$ cat src/rtl/mem_bus_ctrl_pkg.sv
// ---------------------------------------------------------------------------
// mem_bus_pkg
// Shared definitions for the criscv memory-bus controller:
//   - FSM state encoding (IDLE / REQ / DONE)
//   - target-select encoding (boot RAM, SDRAM MMU, peripherals)
//   - default boot-RAM limit, bus-error read data, timeout length
//   - access size codes carried unchanged through the controller
//   - helper turning a target select into the one-hot request vector
// ---------------------------------------------------------------------------
package mem_bus_pkg;

    typedef enum logic [1:0] {
        ST_IDLE = 2'd0,
        ST_REQ  = 2'd1,
        ST_DONE = 2'd2
    } state_e;

    typedef enum logic [1:0] {
        TGT_BOOT  = 2'd0,
        TGT_SDRAM = 2'd1,
        TGT_PER   = 2'd2
    } tgt_e;

    localparam logic [31:0] BOOT_LIMIT_DEF     = 32'h0001_0000;
    localparam logic [31:0] ERR_DATA_DEF       = 32'hDEAD_BEEF;
    localparam int unsigned TIMEOUT_CYCLES_DEF = 1024;

    // Access size codes; the controller forwards them untouched.
    localparam logic [1:0] SIZE_BYTE = 2'd0;
    localparam logic [1:0] SIZE_HALF = 2'd1;
    localparam logic [1:0] SIZE_WORD = 2'd2;

    // Request vector ordering is {per, sdram, boot}.
    function automatic logic [2:0] tgt_onehot(input tgt_e t);
        case (t)
            TGT_BOOT:  return 3'b001;
            TGT_SDRAM: return 3'b010;
            TGT_PER:   return 3'b100;
            default:   return 3'b000;
        endcase
    endfunction

endpackage

$ cat src/rtl/mem_bus_ctrl_decode.sv
// ---------------------------------------------------------------------------
// mem_bus_decode
// Purely combinational address decoder, also reused by the top-level LED
// logic.
//   bit31 = 1                 -> TGT_PER
//   address < BOOT_LIMIT      -> TGT_BOOT   (unsigned 32-bit compare)
//   otherwise                 -> TGT_SDRAM
// Ports:
//   addr_i  in  32  address to classify
//   tgt_o   out  2  target select (mem_bus_pkg::tgt_e)
// ---------------------------------------------------------------------------
module mem_bus_decode
    import mem_bus_pkg::*;
#(
    parameter logic [31:0] BOOT_LIMIT = BOOT_LIMIT_DEF
) (
    input  logic [31:0] addr_i,
    output tgt_e        tgt_o
);

    always_comb begin
        tgt_o = TGT_SDRAM;
        if (addr_i[31]) begin
            tgt_o = TGT_PER;
        end else if (addr_i < BOOT_LIMIT) begin
            tgt_o = TGT_BOOT;
        end
    end

endmodule

$ cat src/rtl/mem_bus_ctrl.sv
// ---------------------------------------------------------------------------
// mem_bus_ctrl
// Registered bus controller between the criscv memory port and the three
// memory-bus targets (boot RAM, SDRAM MMU, peripherals).
//
// Handshake (CPU side, four-phase): CPU raises rw_req and holds it until it
// sees rec; rec stays high (with read_data/bus_err stable) until rw_req is
// sampled low, then rec drops. Target side: exactly one *_req is held high
// until the selected target's *_rec is sampled high; recs from other targets,
// or arriving outside REQ, are ignored.
//
// Optional feature: define BUS_TIMEOUT_EN to add a 16-bit wait-state counter
// that completes a stuck request with bus_err=1 and ERR_DATA after
// TIMEOUT_CYCLES REQ cycles. Without it REQ waits forever and bus_err is 0.
//
// Ports:
//   mclk, reset                  clock, async active-low reset
//   address/rw_req/rw/           CPU request
//   write_data/size
//   read_data/rec/bus_err        CPU response (registered)
//   t_address/t_rw/              latched request to all targets
//   t_write_data/t_size
//   boot/sdram/per_req           per-target request (one-hot or zero)
//   boot/sdram/per_rdata, _rec   target responses
//   dbg_state_o                  current FSM state (debug)
// ---------------------------------------------------------------------------
module mem_bus_ctrl
    import mem_bus_pkg::*;
#(
    parameter logic [31:0] BOOT_LIMIT     = BOOT_LIMIT_DEF
`ifdef BUS_TIMEOUT_EN
    ,
    parameter int unsigned TIMEOUT_CYCLES = TIMEOUT_CYCLES_DEF,
    parameter logic [31:0] ERR_DATA       = ERR_DATA_DEF
`endif
) (
    input  logic        mclk,
    input  logic        reset,
    input  logic [31:0] address,
    input  logic        rw_req,
    input  logic        rw,
    input  logic [31:0] write_data,
    input  logic [1:0]  size,
    output logic [31:0] read_data,
    output logic        rec,
    output logic        bus_err,
    output logic [31:0] t_address,
    output logic        t_rw,
    output logic [31:0] t_write_data,
    output logic [1:0]  t_size,
    output logic        boot_req,
    output logic        sdram_req,
    output logic        per_req,
    input  logic [31:0] boot_rdata,
    input  logic [31:0] sdram_rdata,
    input  logic [31:0] per_rdata,
    input  logic        boot_rec,
    input  logic        sdram_rec,
    input  logic        per_rec,
    output state_e      dbg_state_o
);

    state_e      state_q;
    tgt_e        sel_q;
    tgt_e        dec_tgt;
    logic [2:0]  req_q;        // {per, sdram, boot}
    logic [31:0] read_data_q;
    logic        rec_q;
    logic [31:0] t_address_q;
    logic        t_rw_q;
    logic [31:0] t_write_data_q;
    logic [1:0]  t_size_q;
    logic        sel_rec;
    logic [31:0] sel_rdata;

    // Decode the live CPU address; it is only consumed on the IDLE accept
    // edge, so the latched select stays stable for the whole transaction.
    mem_bus_decode #(
        .BOOT_LIMIT (BOOT_LIMIT)
    ) u_decode (
        .addr_i (address),
        .tgt_o  (dec_tgt)
    );

    // Only the selected target's completion and data are ever looked at.
    always_comb begin
        sel_rec   = 1'b0;
        sel_rdata = 32'h0;
        case (sel_q)
            TGT_BOOT: begin
                sel_rec   = boot_rec;
                sel_rdata = boot_rdata;
            end
            TGT_SDRAM: begin
                sel_rec   = sdram_rec;
                sel_rdata = sdram_rdata;
            end
            TGT_PER: begin
                sel_rec   = per_rec;
                sel_rdata = per_rdata;
            end
            default: begin
                sel_rec   = 1'b0;
                sel_rdata = 32'h0;
            end
        endcase
    end

`ifdef BUS_TIMEOUT_EN
    localparam logic [15:0] TIMEOUT_LAST = 16'(TIMEOUT_CYCLES - 1);

    logic [15:0] wait_cnt_q;
    logic        bus_err_q;

    always_ff @(posedge mclk or negedge reset) begin
        if (!reset) begin
            state_q        <= ST_IDLE;
            sel_q          <= TGT_BOOT;
            req_q          <= 3'b000;
            read_data_q    <= 32'h0;
            rec_q          <= 1'b0;
            bus_err_q      <= 1'b0;
            t_address_q    <= 32'h0;
            t_rw_q         <= 1'b0;
            t_write_data_q <= 32'h0;
            t_size_q       <= 2'd0;
            wait_cnt_q     <= 16'h0;
        end else begin
            case (state_q)
                ST_IDLE: begin
                    if (rw_req) begin
                        t_address_q    <= address;
                        t_rw_q         <= rw;
                        t_write_data_q <= write_data;
                        t_size_q       <= size;
                        sel_q          <= dec_tgt;
                        req_q          <= tgt_onehot(dec_tgt);
                        wait_cnt_q     <= 16'h0;
                        state_q        <= ST_REQ;
                    end
                end
                ST_REQ: begin
                    // A real completion beats a coincident expiry.
                    if (sel_rec) begin
                        read_data_q <= sel_rdata;
                        req_q       <= 3'b000;
                        rec_q       <= 1'b1;
                        bus_err_q   <= 1'b0;
                        state_q     <= ST_DONE;
                    end else if (wait_cnt_q == TIMEOUT_LAST) begin
                        read_data_q <= ERR_DATA;
                        req_q       <= 3'b000;
                        rec_q       <= 1'b1;
                        bus_err_q   <= 1'b1;
                        state_q     <= ST_DONE;
                    end else begin
                        wait_cnt_q  <= wait_cnt_q + 16'h1;
                    end
                end
                ST_DONE: begin
                    if (!rw_req) begin
                        rec_q     <= 1'b0;
                        bus_err_q <= 1'b0;
                        state_q   <= ST_IDLE;
                    end
                end
                default: begin
                    req_q   <= 3'b000;
                    rec_q   <= 1'b0;
                    state_q <= ST_IDLE;
                end
            endcase
        end
    end

    assign bus_err = bus_err_q;
`else
    always_ff @(posedge mclk or negedge reset) begin
        if (!reset) begin
            state_q        <= ST_IDLE;
            sel_q          <= TGT_BOOT;
            req_q          <= 3'b000;
            read_data_q    <= 32'h0;
            rec_q          <= 1'b0;
            t_address_q    <= 32'h0;
            t_rw_q         <= 1'b0;
            t_write_data_q <= 32'h0;
            t_size_q       <= 2'd0;
        end else begin
            case (state_q)
                ST_IDLE: begin
                    if (rw_req) begin
                        t_address_q    <= address;
                        t_rw_q         <= rw;
                        t_write_data_q <= write_data;
                        t_size_q       <= size;
                        sel_q          <= dec_tgt;
                        req_q          <= tgt_onehot(dec_tgt);
                        state_q        <= ST_REQ;
                    end
                end
                ST_REQ: begin
                    // Write completions also capture rdata; value is unused.
                    if (sel_rec) begin
                        read_data_q <= sel_rdata;
                        req_q       <= 3'b000;
                        rec_q       <= 1'b1;
                        state_q     <= ST_DONE;
                    end
                end
                ST_DONE: begin
                    if (!rw_req) begin
                        rec_q   <= 1'b0;
                        state_q <= ST_IDLE;
                    end
                end
                default: begin
                    req_q   <= 3'b000;
                    rec_q   <= 1'b0;
                    state_q <= ST_IDLE;
                end
            endcase
        end
    end

    assign bus_err = 1'b0;
`endif

    assign boot_req     = req_q[0];
    assign sdram_req    = req_q[1];
    assign per_req      = req_q[2];
    assign read_data    = read_data_q;
    assign rec          = rec_q;
    assign t_address    = t_address_q;
    assign t_rw         = t_rw_q;
    assign t_write_data = t_write_data_q;
    assign t_size       = t_size_q;
    assign dbg_state_o  = state_q;

endmodule

$ cat config.mk
export PLATFORM = ihp-sg13g2
export DESIGN_NAME = mem_bus_ctrl
export DESIGN_NICKNAME = d
export VERILOG_FILES = /design/src/rtl/mem_bus_ctrl_pkg.sv /design/src/rtl/mem_bus_ctrl_decode.sv /design/src/rtl/mem_bus_ctrl.sv
export SDC_FILE = /design/constraint.sdc
export NUM_CORES = 1
export LEC_CHECK = 0
export BUFFER_PORTS_ARGS = -buffer_cell sg13g2_buf_2
export CAP_MARGIN = 10
export CORE_MARGIN = 22
export CORE_UTILIZATION = 47
export DETAILED_ROUTE_END_ITERATION = 16
export PLACE_DENSITY = 0.92
export SYNTH_ARGS = -nofsm -noshare
export SYNTH_HDL_FRONTEND = slang
export SYNTH_HIERARCHICAL = 1
export SYNTH_SLANG_ARGS = --single-unit
$ cat constraint.sdc
create_clock -name mclk -period 1.3 [get_ports mclk]
set_clock_uncertainty 0.1 [all_clocks]
set_input_delay 0 -clock mclk [delete_from_list [all_inputs] [get_ports mclk]]
set_output_delay 0 -clock mclk [all_outputs]
set_load 0.01 [all_outputs]
==> results.md, run 1 <==
* Status: complete, but fails checks
* Failing checks: fanout limit, setup timing
* Cell area after synthesis at 8891 µm²
* Initial antenna violation count at 0
* Cell with the most instances after synthesis: dfrbpq_1
* Fmax at 0.7614 GHz
* Die W at 181.5 µm
* R2R depth at 7
* IO buf count at 273
* Cells after synthesis at 405
* Register area share after synthesis at 0.5896
* Sink Count at 107
* Synth top area cells: dfrbpq_1, mux2_1, o21ai_1
* Synth area leader: dfrbpq_1
* N_diodes at 0
* Top FF cell, synth: dfrbpq_1
* Routed len/inst at 37.47 µm
* CP max FO at 8
* Ratio of cells with drive above 1 in the final layout at 0.3606
* Cell Area, Placed at 11540 µm²
* Max cap viols at 0
* Worst Setup SP: sel_q[1]
* TritonRoute pass-1 iters at 4
* Final wirelength at 33880 µm
* Die height at 181.5 µm
* Max VDD drop at 14.29 mV
* CTS max path bufs at 2
* CTS tree: done
* Number of max-fanout violations in the final report at 1
* CP Launch Type: flop
* Area of the multi-input gates at 3302 µm²
* Hold Worst Slack at 51.50 ps
* Drt via density at 6.062
* Largest net degree at the start of global routing at 17
* Die footprint at 32960 µm²
* Drc violations at 0
* Placed insts at 710
* Internal reg-to-reg setup slack at -10 ps
* Hold crit path type: in -> reg
* Setup crit end: read_data[31]
* Site Rows at 36
* Layout Nets at 1070
* Pwr/cell area at 977.9 nW/µm²
* Detailed placement HPWL at 20070 µm
* Pins Over Slew Limit at 0
* Clk Latency, worst-skew pair at 330 ps
* # Taps at 0
* Crit Path Class: reg -> reg
* Number of global-route vias before repair at 5321
* Worst-margin pin slew at 331.7 ps
* First-pass GRT wire length at 44040 µm
* Leakage power total at 418.1 nW
* Final worst-path cycle share at 1.010
* CTS Buf Count at 17
* Area growth syn-to-layout at 66.33%
* Reg-to-reg startpoint: sel_q[1]
* Grt total ovfl at 0
* Pre-CTS WS at -5.957 ps
* Final setup vio count at 1
* Post-Layout Cell Count at 904
* Clock transition at the registers of the reported paths at 40 ps
* DRT antenna net count at 0
* Worst r2r dst: read_data[31]
* Hold Violations, Final at 0
* Core Area at 18680 µm²
* Setup slack after layout at -13.32 ps
* Syn_area_per_cell at 21.95 µm²
* Top Ports at 275
* FF+latch area at 5244 µm²
* Placer Congestion at 0.6325
* Synth cell count leaders: dfrbpq_1, mux2_1, nand2_1, o21ai_1
* Htree depth at 4
* Post-synth top area share at 0.5896
* # fillers at 611
* Yosys warning count at 4
* Final instance area at 14790 µm²
* Slew headroom at 0.8677
* Starting Density at 0.4759
* CP Capture Type: flop
* Synth cell types at 21
* Critical Path AT at 1430 ps
* Total track usage at 0.1238
* Setup Total Neg Slack at -13.32 ps
* DRT iter0 DRCs at 423
* Vias at 5480
* Syn_nets at 574
* Min Clock Period, post-route at 1313 ps
* Clk root buf: buf_4
* Yosys reg bits at 107
* CP required at 1420 ps
## power breakdown
part | internal, mW | total, mW | switching (mW)
Clock | 0.941 | 1.76 | 0.822
Sequential | 6.66 | 7.31 | 0.652
Combinational | 2.84 | 5.39 | 2.55
Total | 10.4 | 14.5 | 4.02
## logic make-up (layout without fill, tap and decap cells)
family          count (synthesis)  after routing  share of synthesized area
flops                         107            107                     0.5896
compound gates                 73             73                    0.07510
buf+inv                        33            532                    0.03898
simple gates                   90             90                    0.08939
mux                           101            101                     0.2061
other cells                     1              1                  0.0008163
## cells in the final DEF (no fill, tap or decap)
cell / n
a21oi_1: 35
a221oi_1: 1
and2_1: 1
buf_1: 37
buf_2: 295
buf_4: 5
buf_8: 18
dfrbpq_1: 106
dfrbpq_2: 1
dlygate4sd3_1: 168
inv_1: 9
mux2_1: 101
nand2_1: 37
nand2_2: 1
nand2b_1: 2
nand3_1: 4
nand4_1: 1
nor2b_1: 33
nor2b_2: 3
nor3_1: 4
nor4_2: 3
o21ai_1: 37
or2_1: 1
tielo: 1
## area by class of cell
cell class,count,share of cell area
inverter,4,0.001472
multi-input combinational,264,0.2233
clock buffer,17,0.02650
tie,1,0.0004908
clock inverter,5,0.001840
timing repair buffer,506,0.3918
sequential,107,0.3546
## worst min path at each step
stage / start / end / slack, ps / cells past startpoint
floorplan: reset / dbg_state_o[0] / -3 / 0
global placement: write_data[20] / t_write_data[20] / 90 / 2
detailed placement: write_data[0] / t_write_data[0] / 90 / 2
CTS: boot_rdata[16] / read_data[16] / -60 / 5
global route: boot_rdata[21] / read_data[21] / 30 / 5
finish: boot_rdata[21] / read_data[21] / 50 / 5
## worst max-delay path, stage by stage (launching register included)
cell	delay, ps
dfrbpq_2	220
buf_2	140
buf_2	150
buf_1	160
nor2b_1	90
a21oi_1	120
o21ai_1	80
mux2_1	130
## flip-flops by register name (all words and copies together), names as in the netlist
signal        cells
rec               1
dbg_state_o       2
req_q             3
t_address        32
read_data        32
t_write_data     32
sel_q             2
t_rw              1
t_size            2
## through the flow
| step | utilization | power (mW) |
|---|---|---|
| after floorplan | - | 9.844 |
| after global placement | 0.6177 | 11.73 |
| after detailed placement | 0.6177 | 11.96 |
| after CTS | 0.7688 | 14.02 |
| after global routing | 0.7916 | 15.01 |
| final | 0.7916 | 14.46 |
## timing repair
| item | 4_1_cts | 5_1_grt |
|---|---|---|
| pin swaps | 0 | 2 |
| setup buffers | 0 | 4 |
| setup endpoints to repair | 7 | 63 |
| hold endpoints to repair | 111 | 22 |
| hold buffers | 147 | 22 |
| resized for setup | 2 | 19 |
## routing by layer
metal   vias to the layer above  global-route usage  wire [µm]
Metal4                        4             0.02350       3547
Metal5                        -                   0          3
Metal3                      340              0.1608      12320
Metal2                     2653              0.3354      18010
Metal1                     2483                   -          -
Note: power is estimated with default switching activity, not from simulation.
==> inputs of run 2 (changes only) <==
CORE_MARGIN = 17   (was 22)
==> results.md, run 2 (synthesis gave the netlist of run 1 again) <==
* Grt total ovfl at 0 (unchanged)
* CP required at 1410 ps (was 1420 ps)
* Fraction of power spent switching nets at 0.2753 (was 0.2780)
* # Taps at 0 (unchanged)
* Die height at 171.5 µm (was 181.5 µm)
* Leakage power total at 385.3 nW (was 418.1 nW)
* Max VDD drop at 8.812 mV (was 14.29 mV)
* Cell Area, Placed at 11550 µm² (was 11540 µm²)
* TritonRoute pass-1 iters at 4 (unchanged)
* Max cap viols at 0 (unchanged)
* Most common cell after layout, fill and taps aside: buf_2 (unchanged)
* Area growth syn-to-layout at 65.94% (was 66.33%)
* Detailed placement HPWL at 18760 µm (was 20070 µm)
* Critical Path AT at 1410 ps (was 1430 ps)
* Final Util at 0.8151 (was 0.7916)
* Drc violations at 0 (unchanged)
* Min Clock Period, post-route at 1300 ps (was 1313 ps)
* Worst-margin pin slew at 323.3 ps (was 331.7 ps)
* Worst r2r dst: read_data[17] (was read_data[31])
* Final worst-path cycle share at 1.000 (was 1.010)
* Final wirelength at 32330 µm (was 33880 µm)
* CTS max path bufs at 2 (unchanged)
* Site Rows at 35 (was 36)
* Internal reg-to-reg setup slack at -0.5 ps (was -10 ps)
* Status: complete, but fails checks (unchanged)
* Net Sw Power at 3.956 mW (was 4.020 mW)
* Routed len/inst at 35.84 µm (was 37.47 µm)
* CP max FO at 6 (was 8)
* CP Capture Type: flop (unchanged)
* Initial antenna violation count at 0 (unchanged)
* Hold Crit Depth at 5 (unchanged)
* N_diodes at 0 (unchanged)
* Clock Power Share at 0.121 (was 0.122)
* Top Ports at 275 (unchanged)
* Crit Path Class: reg -> reg (unchanged)
* Placer Congestion at 0.5885 (was 0.6325)
* Placed insts at 710 (unchanged)
* Htree depth at 4 (unchanged)
* Largest net degree at the start of global routing at 17 (unchanged)
* Die W at 171.5 µm (was 181.5 µm)
* Number of global-route vias before repair at 5283 (was 5321)
* Final setup vio count at 1 (unchanged)
* Pins Over Slew Limit at 0 (unchanged)
* # fillers at 563 (was 611)
* FF+latch area at 5242 µm² (was 5244 µm²)
* Failing checks: fanout limit, setup timing (unchanged)
* Most frequent cells in the layout: buf_2, dlygate4sd3_1, dfrbpq_1 (unchanged)
* Total power at 14.37 mW (was 14.46 mW)
* Pre-CTS WS at 28.22 ps (was -5.957 ps)
* Post-Layout Cell Count at 902 (was 904)
* IO buf count at 273 (unchanged)
* Number of max-fanout violations in the final report at 1 (unchanged)
* Fmax at 0.7690 GHz (was 0.7614 GHz)
* Total track usage at 0.1331 (was 0.1238)
* Pwr/cell area at 973.9 nW/µm² (was 977.9 nW/µm²)
* Clk Latency, worst-skew pair at 340 ps (was 330 ps)
* Die footprint at 29420 µm² (was 32960 µm²)
* CP Launch Type: flop (unchanged)
* Hold crit path type: in -> reg (unchanged)
* Ratio of cells with drive above 1 in the final layout at 0.3559 (was 0.3606)
* First-pass GRT wire length at 42500 µm (was 44040 µm)
* R2R depth at 7 (unchanged)
* Core Area at 18100 µm² (was 18680 µm²)
* Vias at 5504 (was 5480)
* Hold Violations, Final at 0 (unchanged)
* DRT iter0 DRCs at 518 (was 423)
* Area of the multi-input gates at 3295 µm² (was 3302 µm²)
* Reg-to-reg startpoint: sel_q[1] (unchanged)
* CTS Buf Count at 17 (unchanged)
* Hold_sp: boot_rdata[13] (was boot_rdata[21])
* CTS tree: done (unchanged)
* Drt via density at 6.102 (was 6.062)
* Clock transition at the registers of the reported paths at 40 ps (about the same)
* Sink Count at 107 (unchanged)
* Flop pwr share at 0.508 (was 0.506)
* Final instance area at 14750 µm² (was 14790 µm²)
* Setup slack after layout at -0.4646 ps (was -13.32 ps)
* Starting Density at 0.4912 (was 0.4759)
* Layout Nets at 1068 (was 1070)
* Clk root buf: buf_4 (unchanged)
* DRT antenna net count at 0 (unchanged)
* Hold path endpoint: read_data[13] (was read_data[21])
* Slew headroom at 0.8711 (was 0.8677)
* Logic gate share of total power at 0.371 (was 0.372)
* Cell internal pwr at 10.41 mW (was 10.44 mW)
[run 2: worst max path at each step]
stage,start,end,slack [ps]
after detailed placement,sel_q[1],read_data[11],30
after global placement,sel_q[1],read_data[11],110
after CTS,sel_q[1],read_data[11],20
after global routing,sel_q[1],read_data[17],-70
final,sel_q[1],read_data[17],-0.5
after floorplan,sel_q[0],read_data[0],140
[run 2: what timing repair did]
action	4_1_cts	5_1_grt
gates resized for setup	0	13
hold endpoints to repair	122	21
setup buffers	0	2
endpoints found under the setup margin	0	43
hold buffers	147	21
[run 2: power groups by stage]
stage          registers (mW)  clock network (mW)  logic, mW
4_1_cts                  7.24                1.75       4.94
3_5_place_dp             7.26                   0       4.64
5_1_grt                  7.41                1.88       5.66
6_report                 7.30                1.74       5.33
2_1_floorplan            7.45                   0       2.39
3_3_place_gp             7.21                   0       4.51
[run 2: stage by stage]
step	setup TNS, ps	hold WS, ps
floorplan	0	-2.992
global placement	0	89.02
detailed placement	0	89.31
CTS	0	-64.62
global route	-126.0	9.541
finish	-0.4646	18.87
[run 2: layer usage]
metal   routed length, µm  part of all wire  up-vias  global-route usage
Metal5                  0                 0        -                   0
Metal4               3844              0.12        0             0.02816
Metal3              11280              0.35      427              0.1648
Metal2              17210              0.53     2593              0.3661
Metal1                  -                 -     2484                   -
[run 2: critical path: stages (launching register included)]
cell and delay, ps:
dfrbpq_1 210, buf_2 130, buf_2 130, buf_1 170, nor2b_1 70, a21oi_1 100
o21ai_1 120, mux2_1 150
[run 2: area by class of cell]
class / count / share of cell area
inverters: 4 / 0.001476
multi-input cells: 264 / 0.2233
flip-flops and latches: 107 / 0.3553
repair buffers: 504 / 0.3910
clock inverters: 5 / 0.001845
clock buffers: 17 / 0.02656
tie cells: 1 / 0.0004919
==> inputs of run 3 (changes only) <==
CTS_BUF_LIST = sg13g2_buf_8 sg13g2_buf_16   (was unset)
==> results.md, run 3 (synthesis gave the netlist of run 1 again) <==
* TritonRoute pass-1 iters at 5 (was 4)
* Hold crit path type: in -> reg (unchanged)
* Hold Violations, Final at 1 (was 0)
* First-pass GRT wire length at 42680 µm (was 42500 µm)
* Drc violations at 0 (unchanged)
* CP bufs+invs at 3 (unchanged)
* Final wirelength at 30540 µm (was 32330 µm)
* Max VDD drop at 38.90 mV (was 8.812 mV)
* Starting Density at 0.4912 (unchanged)
* Clk Latency, worst-skew pair at 290 ps (was 340 ps)
* Family with the most delay on the worst path: buffers and inverters (unchanged)
* CP cell instances: buf_2 -> buf_2 -> buf_1 -> nor2b_1 -> a21oi_1 -> o21ai_1 -> mux2_1 (unchanged)
* Fmax at 0.7869 GHz (was 0.7690 GHz)
* Critical Path AT at 1350 ps (was 1410 ps)
* Pwr/cell area at 1036 nW/µm² (was 973.9 nW/µm²)
* Cell mode on critical path: buf_2 (unchanged)
* CP Launch Type: flop (unchanged)
* Initial antenna violation count at 0 (unchanged)
* Clk root buf: buf_8 (was buf_4)
* Grt total ovfl at 0 (unchanged)
* Status: complete, but fails checks (unchanged)
* Min Clock Period, post-route at 1271 ps (was 1300 ps)
* CP max FO at 6 (unchanged)
* Most common cell after layout, fill and taps aside: buf_2 (unchanged)
* Die W at 171.5 µm (unchanged)
* CTS Buf Count at 17 (unchanged)
* Routed len/inst at 34.67 µm (was 35.84 µm)
* Final setup vio count at 0 (was 1)
* Placer Congestion at 0.5885 (unchanged)
* Failing checks: hold timing, fanout limit (was fanout limit, setup timing)
* Hold Worst Slack at -0.7668 ps (was 18.87 ps)
* Max cap viols at 0 (unchanged)
* Drt via density at 6.001 (was 6.102)
* Top Ports at 275 (unchanged)
* Final worst-path cycle share at 0.9776 (was 1.000)
* Clock transition at the registers of the reported paths at 30 ps (was 40 ps)
* Setup bufs post-CTS at 0 (unchanged)
* DRT antenna net count at 0 (unchanged)
* Pins Over Slew Limit at 0 (unchanged)
* Die height at 171.5 µm (unchanged)
* Number of global-route vias before repair at 5270 (was 5283)
* Worst-margin pin slew at 315.3 ps (was 323.3 ps)
* CTS max path bufs at 2 (unchanged)
* Most frequent cells in the layout: buf_2, dlygate4sd3_1, dfrbpq_1 (unchanged)
* Max incr delay on CP at 210 ps (about the same)
* Detailed placement HPWL at 18760 µm (unchanged)
* CP max stage cell: dfrbpq_1 (unchanged)
* GR Util Metal4 at 0.02324 (was 0.02816)
* Ratio of cells with drive above 1 in the final layout at 0.3632 (was 0.3559)
* Cell Area, Placed at 11550 µm² (unchanged)
* CP required at 1370 ps (was 1410 ps)
* Layout Nets at 1047 (was 1068)
* DRT iter0 DRCs at 458 (was 518)
* Largest net degree at the start of global routing at 17 (unchanged)
* Most Crowded Layer GR: Metal2 (unchanged)
* Htree depth at 4 (unchanged)
* CP Capture Type: flop (unchanged)
* Leakage power total at 384.0 nW (was 385.3 nW)
* Total track usage at 0.1340 (was 0.1331)
* Slew headroom at 0.8743 (was 0.8711)
* Die footprint at 29420 µm² (unchanged)
* Final instance area at 14790 µm² (was 14750 µm²)
* IO buf count at 273 (unchanged)
* Vias at 5287 (was 5504)
* Core Area at 18100 µm² (unchanged)
* # Taps at 0 (unchanged)
* Area growth syn-to-layout at 66.41% (was 65.94%)
* Number of max-fanout violations in the final report at 1 (unchanged)
* Metal3 Track Usage GR at 0.1647 (was 0.1648)
* CTS tree: done (unchanged)
* N_diodes at 0 (unchanged)
* Crit Path Class: reg -> reg (unchanged)
* Sink Count at 107 (unchanged)
* Site Rows at 35 (unchanged)
* GR Util Metal2 at 0.3752 (was 0.3661)
## run 3: changes by cell type in the layout (fill, tap and decap cells not counted)
cell           previous run  this run
buf_1                    37        36
buf_16                    0        16
buf_2                   296       293
buf_4                     1         2
buf_8                    19         4
dlygate4sd3_1           168       149
## run 3: worst paths after layout
| path | start | depth (start not counted) | end | slack, ps |
|---|---|---|---|---|
| setup / recovery | sel_q[1] | 7 | read_data[24] | 30 |
| min in group asynchronous | reset | 3 | read_data[11] | 310 |
| hold reg to reg | req_q[1] | 2 | req_q[1] | 200 |
| hold / removal | boot_rdata[19] | 5 | read_data[19] | -0.8 |
| max in group asynchronous | reset | 5 | t_address[14] | 400 |
| setup reg to reg | sel_q[1] | 7 | read_data[24] | 30 |
## run 3: area by class of cell
type / count / area (µm²)
Tie cell: 1 / 7.258
Inverter: 4 / 21.77
Clock inverter: 5 / 27.22
Fill cell: 567 / 3304
Multi-Input combinational cell: 264 / 3295
Timing Repair Buffer: 483 / 5452
Sequential cell: 107 / 5242
Clock buffer: 17 / 749.3
## run 3: through the flow
step	util	total power, mW	TNS (ps)	instances	worst slack (ps)
after detailed placement	0.6383	11.91	0	710	28.22
after CTS	0.8138	15.01	0	879	17.76
after global placement	0.6379	11.72	0	709	105.9
after global routing	0.8174	15.89	-27.01	881	-27.01
after floorplan	-	9.844	0	405	144.3
final	0.8174	15.32	0	881	29.18
## run 3: report_power, final
group	switching (mW)	internal [mW]
logic	2.45	2.78
clock network	0.948	1.85
registers	0.628	6.67
total	4.02	11.3
## run 3: metal layers
metal	vias up	routed length, µm
Metal5	-	0
Metal1	2446	-
Metal3	337	10820
Metal4	0	3076
Metal2	2504	16650
## run 3: repair_timing
action,in CTS,in global routing
hold buffers,147,2
gates resized for setup,0,14
endpoints found under the hold margin,111,2
endpoints found under the setup margin,0,42
## run 3: worst register-to-register path: cells and delay by family (launching register included)
kind / cells / stage delay, ps
buffers and inverters: 3 / 430
AOI/OAI and AO/OA: 2 / 210
DFF: 1 / 210
muxes: 1 / 120
and+or+nand+nor: 1 / 80
